<file path="src/rtl/audio_pkg.sv">
// audio_pkg: sound identifiers, note table and priority helpers for the sound scheduler.
// Rev 1.0
`default_nettype none

package audio_pkg;

  typedef enum logic [2:0] {
    NONE   = 3'd0,
    WALL   = 3'd1,
    PADDLE = 3'd2,
    POINT  = 3'd3,
    LVLUP  = 3'd4,
    WIN    = 3'd5
  } sound_e;

  typedef struct packed {
    logic [16:0] half_period;
    logic [8:0]  dur_ms;
  } note_t;

  localparam int NOTES_PER_SOUND = 4;
  localparam int NUM_SOUNDS      = 5;

  localparam note_t NO_NOTE = '{17'd0, 9'd0};

  localparam note_t [1:5][0:3] SOUND_TABLE = '{
    '{'{17'd56818, 9'd30},  NO_NOTE,               NO_NOTE,               NO_NOTE},
    '{'{17'd28409, 9'd30},  NO_NOTE,               NO_NOTE,               NO_NOTE},
    '{'{17'd47801, 9'd100}, '{17'd63776, 9'd150},  NO_NOTE,               NO_NOTE},
    '{'{17'd47801, 9'd80},  '{17'd37936, 9'd80},   '{17'd31888, 9'd160},  NO_NOTE},
    '{'{17'd47801, 9'd120}, '{17'd37936, 9'd120},  '{17'd31888, 9'd120},  '{17'd23878, 9'd400}}
  };

  // Highest priority first.
  localparam sound_e PRIORITY_ORDER [0:4] = '{WIN, LVLUP, POINT, PADDLE, WALL};

  // Pending-register bit for a sound: bit (s-1).
  function automatic logic [4:0] sound_mask(input sound_e s);
    logic [4:0] m;
    m = '0;
    if (s != NONE && s <= WIN) m[3'(s) - 3'd1] = 1'b1;
    return m;
  endfunction

  function automatic sound_e pick_winner(input logic [4:0] pend);
    sound_e w;
    w = NONE;
    for (int i = NUM_SOUNDS - 1; i >= 0; i--) begin
      if ((pend & sound_mask(PRIORITY_ORDER[i])) != 5'd0) w = PRIORITY_ORDER[i];
    end
    return w;
  endfunction

  function automatic note_t note_lookup(input sound_e s, input logic [1:0] idx);
    note_t n;
    n = NO_NOTE;
    if (s != NONE && s <= WIN) n = SOUND_TABLE[3'(s)][idx];
    return n;
  endfunction

endpackage

`default_nettype wire

</file>
<file path="src/rtl/audio_tick_gen.sv">
// audio_tick_gen: restartable 1 ms strobe; first tick lands TICK_CYCLES cycles after restart.
// Rev 1.0
`default_nettype none

module audio_tick_gen #(
  parameter int TICK_CYCLES = 50000
) (
  input  logic clk,
  input  logic reset,
  input  logic restart,
  output logic tick
);

  localparam int CW = (TICK_CYCLES > 1) ? $clog2(TICK_CYCLES) : 1;
  localparam logic [CW-1:0] LAST = CW'(TICK_CYCLES - 1);

  logic [CW-1:0] cnt;

  always_ff @(posedge clk) begin
    if (reset || restart) begin
      cnt <= '0;
    end else if (cnt == LAST) begin
      cnt <= '0;
    end else begin
      cnt <= cnt + 1'b1;
    end
  end

  assign tick = (cnt == LAST);

endmodule

`default_nettype wire

</file>
<file path="src/rtl/sound_scheduler.sv">
// sound_scheduler: latches sound events, picks the highest-priority one and plays its notes.
// Rev 1.0
`default_nettype none

module sound_scheduler
  import audio_pkg::*;
#(
  parameter int TICK_CYCLES = 50000,
  parameter int GAP_MS      = 2
) (
  input  logic        clk,
  input  logic        reset,
  input  logic        wall_hit,
  input  logic        paddle_hit,
  input  logic        point,
  input  logic        win,
  input  logic        lvl_up,
  input  logic        mute,
  output logic        tone_on,
  output logic [16:0] tone_half_period,
  output logic [2:0]  cur_sound,
  output logic        busy
);

  typedef enum logic [1:0] {
    S_IDLE = 2'd0,
    S_LOAD = 2'd1,
    S_PLAY = 2'd2,
    S_GAP  = 2'd3
  } state_t;

  localparam logic [8:0] GAP_LAST = 9'(GAP_MS - 1);

  state_t      state, state_nxt;
  sound_e      cur_q, cur_nxt;
  logic [1:0]  idx, idx_nxt;
  logic [8:0]  ms_cnt, ms_nxt;
  logic [4:0]  pending, pending_nxt, set_mask, clr_mask;
  logic        win_seen;
  logic        tick, restart, preempt, has_next;
  sound_e      winner;
  note_t       note, next_note;

  audio_tick_gen #(.TICK_CYCLES(TICK_CYCLES)) u_tick (
    .clk     (clk),
    .reset   (reset),
    .restart (restart),
    .tick    (tick)
  );

  assign winner    = pick_winner(pending);
  assign note      = note_lookup(cur_q, idx);
  assign next_note = note_lookup(cur_q, idx + 2'd1);
  assign has_next  = (idx != 2'd3) && (next_note != NO_NOTE);
  assign set_mask  = mute ? 5'd0 : {win, lvl_up, point, paddle_hit, wall_hit};

  // WIN must have been pending for a full cycle before it aborts another sound.
  assign preempt = pending[4] && win_seen && !mute && (cur_q != WIN) &&
                   ((state == S_PLAY) || (state == S_GAP));

  always_comb begin
    state_nxt = state;
    cur_nxt   = cur_q;
    idx_nxt   = idx;
    ms_nxt    = ms_cnt;
    clr_mask  = 5'd0;
    restart   = 1'b0;
    case (state)
      S_IDLE: begin
        if (pending != 5'd0 && !mute) begin
          state_nxt = S_LOAD;
          cur_nxt   = winner;
          clr_mask  = sound_mask(winner);
          idx_nxt   = 2'd0;
        end
      end
      S_LOAD: begin
        restart   = 1'b1;
        ms_nxt    = 9'd0;
        state_nxt = S_PLAY;
      end
      S_PLAY: begin
        if (tick) begin
          if (ms_cnt == note.dur_ms - 9'd1) begin
            ms_nxt    = 9'd0;
            state_nxt = S_GAP;
          end else begin
            ms_nxt = ms_cnt + 9'd1;
          end
        end
      end
      S_GAP: begin
        if (tick) begin
          if (ms_cnt == GAP_LAST) begin
            ms_nxt = 9'd0;
            if (has_next) begin
              state_nxt = S_LOAD;
              idx_nxt   = idx + 2'd1;
            end else begin
              state_nxt = S_IDLE;
              cur_nxt   = NONE;
            end
          end else begin
            ms_nxt = ms_cnt + 9'd1;
          end
        end
      end
      default: state_nxt = S_IDLE;
    endcase

    if (preempt) begin
      state_nxt = S_LOAD;
      cur_nxt   = WIN;
      idx_nxt   = 2'd0;
      clr_mask  = sound_mask(WIN);
    end

    if (mute && state != S_IDLE) begin
      state_nxt = S_IDLE;
      cur_nxt   = NONE;
      clr_mask  = 5'd0;
    end

    pending_nxt = (pending & ~clr_mask) | set_mask;
  end

  always_ff @(posedge clk) begin
    if (reset) begin
      state            <= S_IDLE;
      cur_q            <= NONE;
      idx              <= 2'd0;
      ms_cnt           <= 9'd0;
      pending          <= 5'd0;
      win_seen         <= 1'b0;
      tone_on          <= 1'b0;
      tone_half_period <= 17'd0;
      busy             <= 1'b0;
    end else begin
      state            <= state_nxt;
      cur_q            <= cur_nxt;
      idx              <= idx_nxt;
      ms_cnt           <= ms_nxt;
      pending          <= pending_nxt;
      win_seen         <= pending[4];
      tone_on          <= (state_nxt == S_PLAY);
      tone_half_period <= (state_nxt == S_PLAY) ? note.half_period : 17'd0;
      busy             <= (state_nxt != S_IDLE);
    end
  end

  assign cur_sound = cur_q;

endmodule

`default_nettype wire

</file>
<file path="config.mk">
export PLATFORM = asap7
export DESIGN_NAME = sound_scheduler
export DESIGN_NICKNAME = d
export VERILOG_FILES = /design/src/rtl/audio_pkg.sv /design/src/rtl/audio_tick_gen.sv /design/src/rtl/sound_scheduler.sv
export SDC_FILE = /design/constraint.sdc
export NUM_CORES = 1
export LEC_CHECK = 0
export BUFFER_PORTS_ARGS = -buffer_cell BUFx2_ASAP7_75t_R
export CORE_AREA = 1 1 10.5 10.7
export CORNER = WC
export CTS_CLUSTER_DIAMETER = 50
export DETAILED_ROUTE_END_ITERATION = 8
export DIE_AREA = 0 0 11.5 11.7
export PLACE_DENSITY_LB_ADDON = 0.12
export REMOVE_ABC_BUFFERS = 1
export SLEW_MARGIN = 20
export SYNTH_ARGS = -nofsm -noshare
export SYNTH_HDL_FRONTEND = slang
export SYNTH_HIERARCHICAL = 1
export SYNTH_MINIMUM_KEEP_SIZE = 0
export SYNTH_SLANG_ARGS = --single-unit
</file>
<file path="constraint.sdc">
# times in ps, capacitances in fF
create_clock -name clk -period 630 [get_ports clk]
set_clock_uncertainty 10 [all_clocks]
set_input_delay 31.5 -clock clk [delete_from_list [all_inputs] [get_ports clk]]
set_output_delay 31.5 -clock clk [all_outputs]
set_load 10 [all_outputs]
</file>
-- Word-level counts from Yosys, hierarchy flattened
Memories as Yosys holds them, arrays and structs flattened.
Cells that the tools add are included.
- $add $sub $neg: 5
- bitwise gates (word level): 8
- equality and inequality tests: 19
- reductions and logical operators: 32
- mux-type cells: 49
- order comparisons: 7
- operators with widths (operator ; number):
    two-way mux 104 bit ; 2
    two-way mux 26 bit ; 5
    binary-select mux 26 bit (select 2 bit) ; 2
    two-way mux 9 bit ; 5
    two-way mux 5 bit ; 6
    case mux 9 bit (3 select lines) ; 1
    two-way mux 2 bit ; 13
    nonzero test 26 bit ; 1
    two-way mux 3 bit ; 7
    adder 16 x 1 -> 16 bit, second input constant ; 1
    == test 16 bit, second input constant ; 1
    AND reduction 5 bit ; 3
    != test 2 bit, second input constant ; 6
    != test 3 bit, second input constant ; 4
    nonzero test 3 bit ; 4
    logical AND 1 bit ; 10
    adder 9 x 1 -> 9 bit, second input constant ; 1
    == test 9 x 1 -> 1 bit, second input constant ; 1
    == test 9 bit ; 1
    subtractor 9 x 1 -> 9 bit, second input constant ; 1
    case mux 2 bit (4 select lines) ; 1
    == test 2 bit, second input constant ; 3
    greater-or-equal comparator 3 bit, second input constant ; 2
    less-or-equal comparator 3 bit, second input constant ; 2
    26 further kinds ; 37
- memories: 1
- bits in read-only memories: 832
- flip-flop bits (word level): 57
- logic and storage cells: 132
- bits of input ports: 8
- memory list (name ; words ; width ; read ports ; clocked after memory_dff ; write ports ; RTL line ; RTL):
    (no name shown) ; 8 ; 104 ; 1 ; 0 ; 0 ; audio_pkg.sv:57 ; if (s != NONE && s <= WIN) n = SOUND_TABLE[3'(s)][idx];

-- Logic depth before layout (Yosys ltp)
Gate-level depths: netlist of run 1.
- word-level depth: 19
- gate-level depth with buffers: 10
- mapped depth without buffers: 10

-- Cells and area by module
The synthesis of run 1 kept the hierarchy.
- by module, submodules not included (module ; times used ; area each (µm²) ; cells an instance):
    sound_scheduler ; 1 ; 36.231 ; 306
    audio_tick_gen ; 1 ; 10.950 ; 79

-- Worst setup path after synthesis of run 1
OpenSTA, ideal clock, no wires.
- path kind: reg2reg
- from: reg u_tick.cnt[0]
- to: reg ms_cnt[8]
- stages on the path, launching flop included: 11
- data arrival time: 623.2 ps
- setup time: 30.0 ps
- slack: -33.2 ps
- buffers on the path: 0
- required time: 590.0 ps
- path through: DFFHQNx1 > OR3x1 > OR5x1 > NOR3x1 > NOR2x1 > OR5x1 > OR3x1 > OR2x2 > OR3x1 > NAND2x1 > AND4x2
- cells in the longest elaborated chain, start to end: 3
- elaborated cells on any way between the ends: 4
- those cells by class: 3 x eq/ne; 1 x reduce/logical
- RTL lines (item ; RTL line ; RTL):
    from (decl) ; audio_tick_gen.sv:17 ; logic [CW-1:0] cnt;
    from (signal assigned) ; audio_tick_gen.sv:25 ; cnt <= cnt + 1'b1;
    == test 16 bit * ; audio_tick_gen.sv:29 ; assign tick = (cnt == LAST);
    via tick ; sound_scheduler.sv:40 ; logic tick, restart, preempt, has_next;
    != test 2 bit (no line) ; -- ;
    AND reduction 3 bit (no line) * ; -- ;
    to (signal assigned) ; sound_scheduler.sv:142 ; ms_cnt <= ms_nxt;
    to (decl) ; sound_scheduler.sv:37 ; logic [8:0] ms_cnt, ms_nxt;
The timed path passes the listed nets; every way through them passes the cells marked *.
A chain may end at the register's enable or synchronous reset.

-- Worst setup path in the final report of run 1
- from: reg u_tick.cnt[2]
- to: reg ms_cnt[8]
The elaborated chain is that of the path after synthesis.

==> results of run 1 <==
## per-layer routing
layer	vias to the layer above	wire length (um)	GRT usage (%)
M2	1820	325	16.8
M3	128	469	18.2
M1	1447	-	-
M7	-	0	0
M6	0	0	0
M5	0	16	1.42
M4	23	49	1.79
## logic make-up after synthesis
family / after synthesis / share of synthesized area (%)
XOR/XNOR: 12 / 4.14
AND/OR/NAND/NOR: 166 / 33.4
other: 1 / 0.0927
AO/OA/AOI/OAI: 78 / 18.5
buffers and inverters: 74 / 10.4
flip-flops: 54 / 33.4
## report_power, final
| part | internal [mW] | switching, mW | total (mW) |
|---|---|---|---|
| combinational | 0.0155 | 0.0186 | 0.0346 |
| sequential | 0.0823 | 0.00204 | 0.0845 |
| clock | 0.0251 | 0.0254 | 0.0505 |
## what timing repair did
action                                  in CTS  in global routing
gates cloned                                 1                  0
pin swaps                                    3                  1
setup buffers                                1                  2
endpoints found under the hold margin       11                  0
endpoints found under the setup margin       7                  8
hold buffers                                17                  0
resized for setup                            0                  1
## cells in the mapped netlist
library cell | n | share of area (%)
DFFHQNx1 | 54 | 33
INVx1 | 35 | 3.2
AO21x1 | 28 | 5.2
NAND2x1 | 28 | 5.2
AND3x1 | 24 | 4.4
BUFx2 | 20 | 3.1
OR3x1 | 20 | 3.7
AND2x2 | 19 | 3.5
AND4x1 | 17 | 3.7
NOR2x1 | 16 | 3.0
OA211x2 | 12 | 3.0
OAI21x1 | 12 | 3.0
OA21x2 | 8 | 1.7
OR2x2 | 8 | 1.5
OR4x1 | 8 | 1.7
AND5x1 | 7 | 1.7
OR5x1 | 7 | 1.7
AND4x2 | 6 | 1.5
AO32x1 | 5 | 1.2
AOI21x1 | 5 | 1.2
BUFx3 | 5 | 0.93
BUFx6f | 5 | 1.5
XNOR2x2 | 5 | 1.7
XOR2x2 | 5 | 1.7
BUFx4f | 4 | 0.99
INVx2 | 4 | 0.49
AND3x2 | 2 | 0.43
AOI22x1 | 2 | 0.62
OA31x2 | 2 | 0.93
XNOR2x1 | 2 | 0.74
AND2x4 | 1 | 0.31
AO211x2 | 1 | 0.49
AO221x1 | 1 | 0.31
AO31x2 | 1 | 0.49
AOI211x1 | 1 | 0.37
INVx3 | 1 | 0.15
NAND2x2 | 1 | 0.31
NAND3x1 | 1 | 0.34
NOR3x1 | 1 | 0.34
TIELOx1 | 1 | 0.093
## path summary, 6_finish.rpt
path / endpoint / cells after the start / slack [ps] / start
worst max-delay path: ms_cnt[8] / 10 / 7 / u_tick/cnt[2]
worst min-delay path: pending[3] / 4 / 8 / reset
worst max register to register: ms_cnt[8] / 10 / 7 / u_tick/cnt[2]
worst min register to register: u_tick/cnt[3] / 2 / 91 / u_tick/cnt[3]
## layout make-up
| cell class | count | area, um2 | area share [%] |
|---|---|---|---|
| inverter | 40 | 1.84 | 3.44 |
| clock inverter | 1 | 0.102 | 0.191 |
| timing repair buffer | 80 | 5.92 | 11.1 |
| tap | 70 | 2.04 | 3.82 |
| tie | 1 | 0.0437 | 0.0819 |
| clock buffer | 7 | 1.01 | 1.88 |
| multi-input combinational | 257 | 26.7 | 50.0 |
| sequential | 54 | 15.7 | 29.5 |
## state kept, by name, indices dropped and copies added, names as in the netlist
register,cells
state,2
pending,5
idx,2
tone_half_period,14
ms_cnt,9
u_tick/cnt,16
cur_sound,3
win_seen,1
tone_on,1
busy,1
## through the flow
stage                     total power [mW]  util (%)
after floorplan                      0.114         -
after global placement               0.120      56.7
after detailed placement             0.120      56.7
after CTS                            0.170      59.6
after global routing                 0.175      59.8
final                                0.170      59.8
## worst max-delay path, delay by kind of cell (launching register included)
family / cells / cell delay, ps
AND/OR/NAND/NOR: 10 / 490
flip-flops: 1 / 98
==> results.md, run 1 <==
* Critical path launch point type: flop
* Placed inst area at 50.6 um2
* Largest stage delay, worst path at 98 ps
* Placer Congestion at about 0.56
* Core area at 89.3 um2
* Routed Antenna Nets at 0
* Worst Hold Slack at 8.24 ps
* Vias in the first global route at roughly 3300
* Row cnt at 35
* Vias per Instance at between 6 and 7
* Die ar. at 135 um2
* Syn_area_per_cell at 0.123 um2
* Max Freq at 1.60 GHz
* Cell Chain, Critical Path: OR3x1 -> OR5x1 -> NOR3x1 -> NOR2x1 -> OR5x1 -> OR3x1 -> OR2x2 -> OR3x1 -> NAND2x1 -> AND4x2
* Share of layout cells above drive strength 1 at 37.7%
* Final setup margin at 6.68 ps
* Worst slew pin tran at around 170 ps
* H-tree depth at 2
* Placed Cells at slightly below 500
* Setup TNS at 0 ps
* CP Capture Type: flop
* Hold Crit Class: input pin to flop
* Fin crit period at slightly above 600 ps
* Design area at 53.4 um2
* Commonest non-fill, non-tap cell in the layout: BUFx2
* Area Growth Syn to Fin at 13.2%
* Pins Over Slew Limit at 0
* RSZ-0062 raised after global routing: yes
* Slowest stage cell, crit path: DFFHQNx1
* Drt wl/cell at approximately 1.7 um
* Post-Syn Area at 47.2 um2
* Peak supply drop at approximately 1200 uV
* Die height at 11.7 um
* Clk Latency, worst-skew pair at 91 ps
* Most frequent cells in the layout: 83 x BUFx2, 54 x DFFHQNx1, 35 x INVx1
* Rel. slew slack at 47.2%
* WS Path Type: flop to flop
* GRT overflow at 0
* Critical Path RT at roughly 690 ps
* DRT iter0 DRCs at 102
* Setup violators final at 0
* P per Cell Area at between 3000 and 4000 nW/um2
* Diode count at 0
* CTS tree: built
* Number of CTS-inserted buffers at 5
* CTS clk-pin slew, worst paths at 78 ps
* Nets at between 400 and 500
* Final hold viol count at 0
* DR vias at 3418
* Clock Tree Root: BUFx2
* CTS sink count at 54
* Synth warn at 33
* Largest net degree at the start of global routing at 20
* Final wirelength at 860 um
* Max_cap viols at 0
* Die span in x at 11.5 um
* Initial core utilization at 52.8%
* Top Ports at 30
* Final std cells w/o fill at 510
* Most frequent CP cell: OR3x1
* Post-synthesis sequential area ratio at 33.4%
* Crit path DAT at about 680 ps
* Drc violations at 0
* GRT Total Usage at 7.96%
* Synth Register Bits at 54
* Pre-CTS setup slack at -0.282 ps
* Drt pass-1 iters at 4
* Status: complete, no violations
* Fill count at 480
* Count of cell types in the netlist at 40
* DP HPWL at 640 um
* Static leakage at 712 nW
* Max clock buf depth at 2
* Tcrit/Tclk final at 98.9%
* First-pass GRT wire length at about 1400 um
* CP Max Fanout at 3
* Synthesized instance count at 385
* PortBufs at 28
Note: power is estimated with default switching activity, not from simulation.
==> run 2, diff against run 1 <==
--- a/config.mk
+++ b/config.mk
@@ -8,12 +8,12 @@
 export BUFFER_PORTS_ARGS = -buffer_cell BUFx2_ASAP7_75t_R
 export CORE_AREA = 1 1 10.5 10.7
 export CORNER = WC
+export CTS_BUF_LIST = BUFx8_ASAP7_75t_R BUFx16f_ASAP7_75t_R
 export CTS_CLUSTER_DIAMETER = 50
 export DETAILED_ROUTE_END_ITERATION = 8
 export DIE_AREA = 0 0 11.5 11.7
 export PLACE_DENSITY_LB_ADDON = 0.12
 export REMOVE_ABC_BUFFERS = 1
-export SLEW_MARGIN = 20
 export SYNTH_ARGS = -nofsm -noshare
 export SYNTH_HDL_FRONTEND = slang
 export SYNTH_HIERARCHICAL = 1
==> results.md, run 2 (same netlist as run 1, synthesis figures left out) <==
* Placed Cells at 481
* Drt pass-1 iters at 4
* P_int at 0.128 mW
* CP Max Fanout at 3
* DP HPWL at 640 um
* Die ar. at 135 um2
* Most frequent cells in the layout: 66 x BUFx2, 54 x DFFHQNx1, 35 x INVx1
* Pre-CTS setup slack at -0.282 ps
* GRT Total Usage at just under 8%
* Max_cap viols at 0
* Setup violators final at 0
* Rel. slew slack at a little under half
* Final hold viol count at 0
* Worst slew pin tran at 168 ps
* Commonest non-fill, non-tap cell in the layout: BUFx2
* Static leakage at between 700 and 800 nW
* CTS tree: built
* Share of layout cells above drive strength 1 at 35.7%
* Top Ports at 30
* H-tree depth at 2
* Peak supply drop at 1200 uV
* Sequential share of power at 48.4%
* Crit path DAT at around 660 ps
* Diode count at 0
* GRT overflow at 0
* Die span in x at 11.5 um
* Placed inst area at slightly above 50 um2
* Final Util at 59.1%
* DR WL M4 at 42 um
* M2 Routed Length at ~330 um
* Largest net degree at the start of global routing at 20
* Switching portion of total power at 26.5%
* Placer Congestion at 0.562
* Clock Tree Root: BUFx8
* Area Growth Syn to Fin at 11.8%
* Comb power frac at 19.1%
* Biggest regs: u_tick/cnt (16), tone_half_period (14), ms_cnt (9)
* Core area at ~89 um2
* Tcrit/Tclk final at 97.7%
* Max clock buf depth at 2
* Reg with most FFs: u_tick/cnt
* WS Path Type: flop to flop
* DR vias at 3377
* Cts repair resizes at 0
* Clk pwr share at 32.5%
* Clk Latency, worst-skew pair at 71 ps
* First-pass GRT wire length at 1410 um
* Status: complete, no violations
* Die height at 11.7 um
* Drt wl/cell at 1.71 um
* Number of CTS-inserted buffers at 5
* P per Cell Area at 3320 nW/um2
* Overall Power at between 0.15 and 0.2 mW
* Critical path launch point type: flop
* CTS clk-pin slew, worst paths at around 30 ps
* Final setup margin at 14.4 ps
* DR WL M3 at between 400 and 500 um
* CP Capture Type: flop
* Worst Hold Slack at 3.35 ps
* CTS sink count at 54
* Row cnt at 35
* Max Freq at 1.62 GHz
* Final wirelength at 854 um
* Critical Path RT at 670 ps
* DRT iter0 DRCs at 87
* Max reg flops at 16
* Fill count at 480
* Psw at 0.0464 mW
* Vias per Instance at 6.78
* PortBufs at 28
* Hold Crit Class: input pin to flop
* Setup TNS at 0 ps
* Pins Over Slew Limit at 0
* Routed Antenna Nets at 0
* Nets at 435
* Drc violations at 0
* Final std cells w/o fill at 498
* Initial core utilization at 52.8%
* Fin crit period at 616 ps
* Design area at 52.8 um2
* Vias in the first global route at 3193
[run 2: power groups by stage]
stage | logic, mW | clock network (mW) | registers (mW)
2_1_floorplan | 0.0246 | 0 | 0.0889
3_3_place_gp | 0.0322 | 0 | 0.0877
3_5_place_dp | 0.0324 | 0 | 0.0877
4_1_cts | 0.0330 | 0.0579 | 0.0848
5_1_grt | 0.0350 | 0.0603 | 0.0849
6_report | 0.0335 | 0.0568 | 0.0848
[run 2: per-layer routing]
layer | up-vias | share of wire, % | GRT usage, %
M7 | - | 0 | 0
M6 | 0 | 0 | 0
M5 | 0 | 1.9 | 1.61
M4 | 21 | 4.9 | 1.82
M3 | 101 | 54 | 17.8
M2 | 1832 | 39 | 16.2
M1 | 1423 | - | -
[run 2: cell type report]
| class | instances | area (um2) | area share [%] |
|---|---|---|---|
| Tie cell | 1 | 0.0437 | 0.0829 |
| Sequential cell | 54 | 15.7 | 29.9 |
| Inverter | 40 | 1.84 | 3.48 |
| Multi-Input combinational cell | 257 | 26.7 | 50.6 |
| Tap cell | 70 | 2.04 | 3.87 |
| Timing Repair Buffer | 68 | 5.04 | 9.56 |
| Clock buffer | 6 | 1.20 | 2.27 |
| Clock inverter | 2 | 0.160 | 0.304 |
[run 2: worst paths after layout]
kind                                    start  cells after the start  slack [ps]             to
worst max-delay path            u_tick/cnt[2]                     10          14      ms_cnt[8]
worst min-delay path                    reset                      2           3           busy
worst max register to register  u_tick/cnt[2]                     10          14      ms_cnt[8]
worst min register to register  u_tick/cnt[3]                      2          93  u_tick/cnt[3]
[run 2: what timing repair did]
item	4_1_cts	5_1_grt
gates cloned	0	1
setup buffers	1	1
setup endpoints to repair	1	14
hold endpoints to repair	4	0
pin swaps	1	1
hold buffers	6	0
[run 2: critical path, stage by stage, from the launching register on]
cell	delay, ps
DFFHQNx1	85
OR3x1	58
OR5x1	86
NOR3x1	29
NOR2x1	23
OR5x1	82
OR3x1	53
OR2x2	39
OR3x1	56
NAND2x1	21
AND4x2	53
==> run 3, diff against run 2 <==
==> constraint.sdc (replaced) <==
# times in ps, capacitances in fF
create_clock -name clk -period 630 [get_ports clk]
set_clock_uncertainty 10 [all_clocks]
set_input_delay 126 -clock clk [delete_from_list [all_inputs] [get_ports clk]]
set_output_delay 126 -clock clk [all_outputs]
set_load 10 [all_outputs]
==> results.md, run 3 (same netlist as run 1, synthesis figures left out) <==
* Critical R2R Launch: u_tick/cnt[2]
* Pre-CTS setup slack at -0.282 ps
* CTS Hold Buffers Added at 0
* GR Util M3 at 17.6%
* Worst setup path start: u_tick/cnt[2]
* GRT overflow at 0
* DR WL M4 at 44 um
* Fin crit period at 616 ps
* Max clock buf depth at 2
* Row cnt at 35
* Die ar. at 135 um2
* Diode count at 0
* Max_cap viols at 0
* CTS clk-pin slew, worst paths at 30 ps
* Drt pass-1 iters at 4
* Commonest non-fill, non-tap cell in the layout: BUFx2
* M2 Use GR at 16.1%
* Vias in the first global route at 3166
* Worst hold start: wall_hit
* DR vias at 3338
* Max Freq at between 1.5 and 2 GHz
* DP HPWL at 640 um
* H-tree depth at 2
* Critical path launch point type: flop
* P per Cell Area at 3340 nW/um2
* Rel. slew slack at roughly 48%
* Cell Chain, Critical Path: OR3x1 -> OR5x1 -> NOR3x1 -> NOR2x1 -> OR5x1 -> OR3x1 -> OR2x2 -> OR3x1 -> NAND2x1 -> AND4x2
* Slowest stage cell, crit path: OR5x1
* Final wirelength at 851 um
* Vias per Instance at 6.78
* Placed inst area at 50.6 um2
* Fill count at 478
* First-pass GRT wire length at 1400 um
* Number of CTS-inserted buffers at 5
* Area Growth Syn to Fin at 10.9%
* Core area at roughly 89 um2
* DR WL M3 at 463 um
* Max reg flops at 16
* Final hold viol count at 0
* CTS tree: built
* Largest net degree at the start of global routing at 20
* M2 Routed Length at 325 um
* GR peak layer: M3
* CTS sink count at 54
* GRT Total Usage at 7.72%
* CP Capture Type: flop
* Worst slew pin tran at 167 ps
* Tcrit/Tclk final at 97.8%
* Clk Latency, worst-skew pair at 71 ps
* PortBufs at 28
* Share of layout cells above drive strength 1 at 34.8%
* WS Path Type: flop to flop
* Setup violators final at 0
* Die span in x at 11.5 um
* Peak supply drop at about 1200 uV
* Worst Hold Slack at 74.6 ps
* Top Ports at 30
* Die height at between 10 and 15 um
* Reg with most FFs: u_tick/cnt
* Hold Crit Class: input pin to flop
* Drt wl/cell at 1.73 um
* Crit path DAT at between 600 and 700 ps
* DRT iter0 DRCs at 92
* Most frequent CP cell: OR3x1
* M4 Track Usage GR at 1.79%
* Critical Path RT at 670 ps
* Most frequent cells in the layout: 60 x BUFx2, 54 x DFFHQNx1, 35 x INVx1
* Pins Over Slew Limit at 0
* Initial core utilization at between 50 and 60%
* Clock Tree Root: BUFx8
* Nets at 429
* Biggest regs: u_tick/cnt (16), tone_half_period (14), ms_cnt (9)
* Final Util at 58.6%
* Routed Antenna Nets at 0
* Placer Congestion at 0.562
* Largest stage delay, worst path at about 86 ps
* Status: complete, no violations
* CP Max Fanout at 3
* Final setup margin at 14.0 ps
* Drc violations at 0
* Design area at 52.3 um2
* Static leakage at 697 nW
==> run 3: metrics by stage <==
| stage | TNS, ps | total power [mW] | instances |
|---|---|---|---|
| after detailed placement | -0.282 | 0.120 | 481 |
| after CTS | 0 | 0.175 | 490 |
| final | 0 | 0.175 | 492 |
| after floorplan | -45.0 | 0.114 | 351 |
| after global routing | -1.28 | 0.179 | 492 |
| after global placement | 0 | 0.120 | 481 |
==> run 3: report_power, final <==
part / internal, mW / total (mW) / leakage (nW) / switching [mW]
Sequential: 0.0826 / 0.0848 / 138 / 0.00204
Combinational: 0.0143 / 0.0329 / 533 / 0.0181
Clock: 0.0307 / 0.0569 / 26.0 / 0.0261
==> run 3: final timing paths <==
path	endpoint	slack, ps	cells past startpoint
setup reg to reg	ms_cnt[8]	14	10
hold / removal	pending[0]	75	2
hold reg to reg	u_tick/cnt[6]	94	2
setup / recovery	ms_cnt[8]	14	10
==> run 3: timing repair <==
action / in CTS / in global routing
endpoints found under the setup margin: 1 / 14
pin swaps: 1 / 1
gates cloned: 0 / 1
gates resized for setup: 0 / 0
setup buffers: 1 / 1
hold endpoints to repair: 0 / 0
==> run 3: per-layer routing <==
layer,part of all wire (%),vias up
M7,0,-
M6,0,0
M5,1.9,0
M4,5.2,21
M3,54,121
M2,38,1785
M1,-,1411
==> run 3: area by class of cell <==
cell class / instances / area (um2) / area share (%)
clock buffers: 6 / 1.20 / 2.29
clock inverters: 2 / 0.160 / 0.307
inverters: 40 / 1.84 / 3.51
multi-input cells: 257 / 26.7 / 51.0
flip-flops and latches: 54 / 15.7 / 30.1
well taps: 70 / 2.04 / 3.90
tie cells: 1 / 0.0437 / 0.0836
repair buffers: 62 / 4.61 / 8.81
==> run 3: worst max-delay path: cells and delay by family, from the launching register on <==
family	cells	cell delay (ps)
flip-flops	1	85
AND/OR/NAND/NOR	10	499
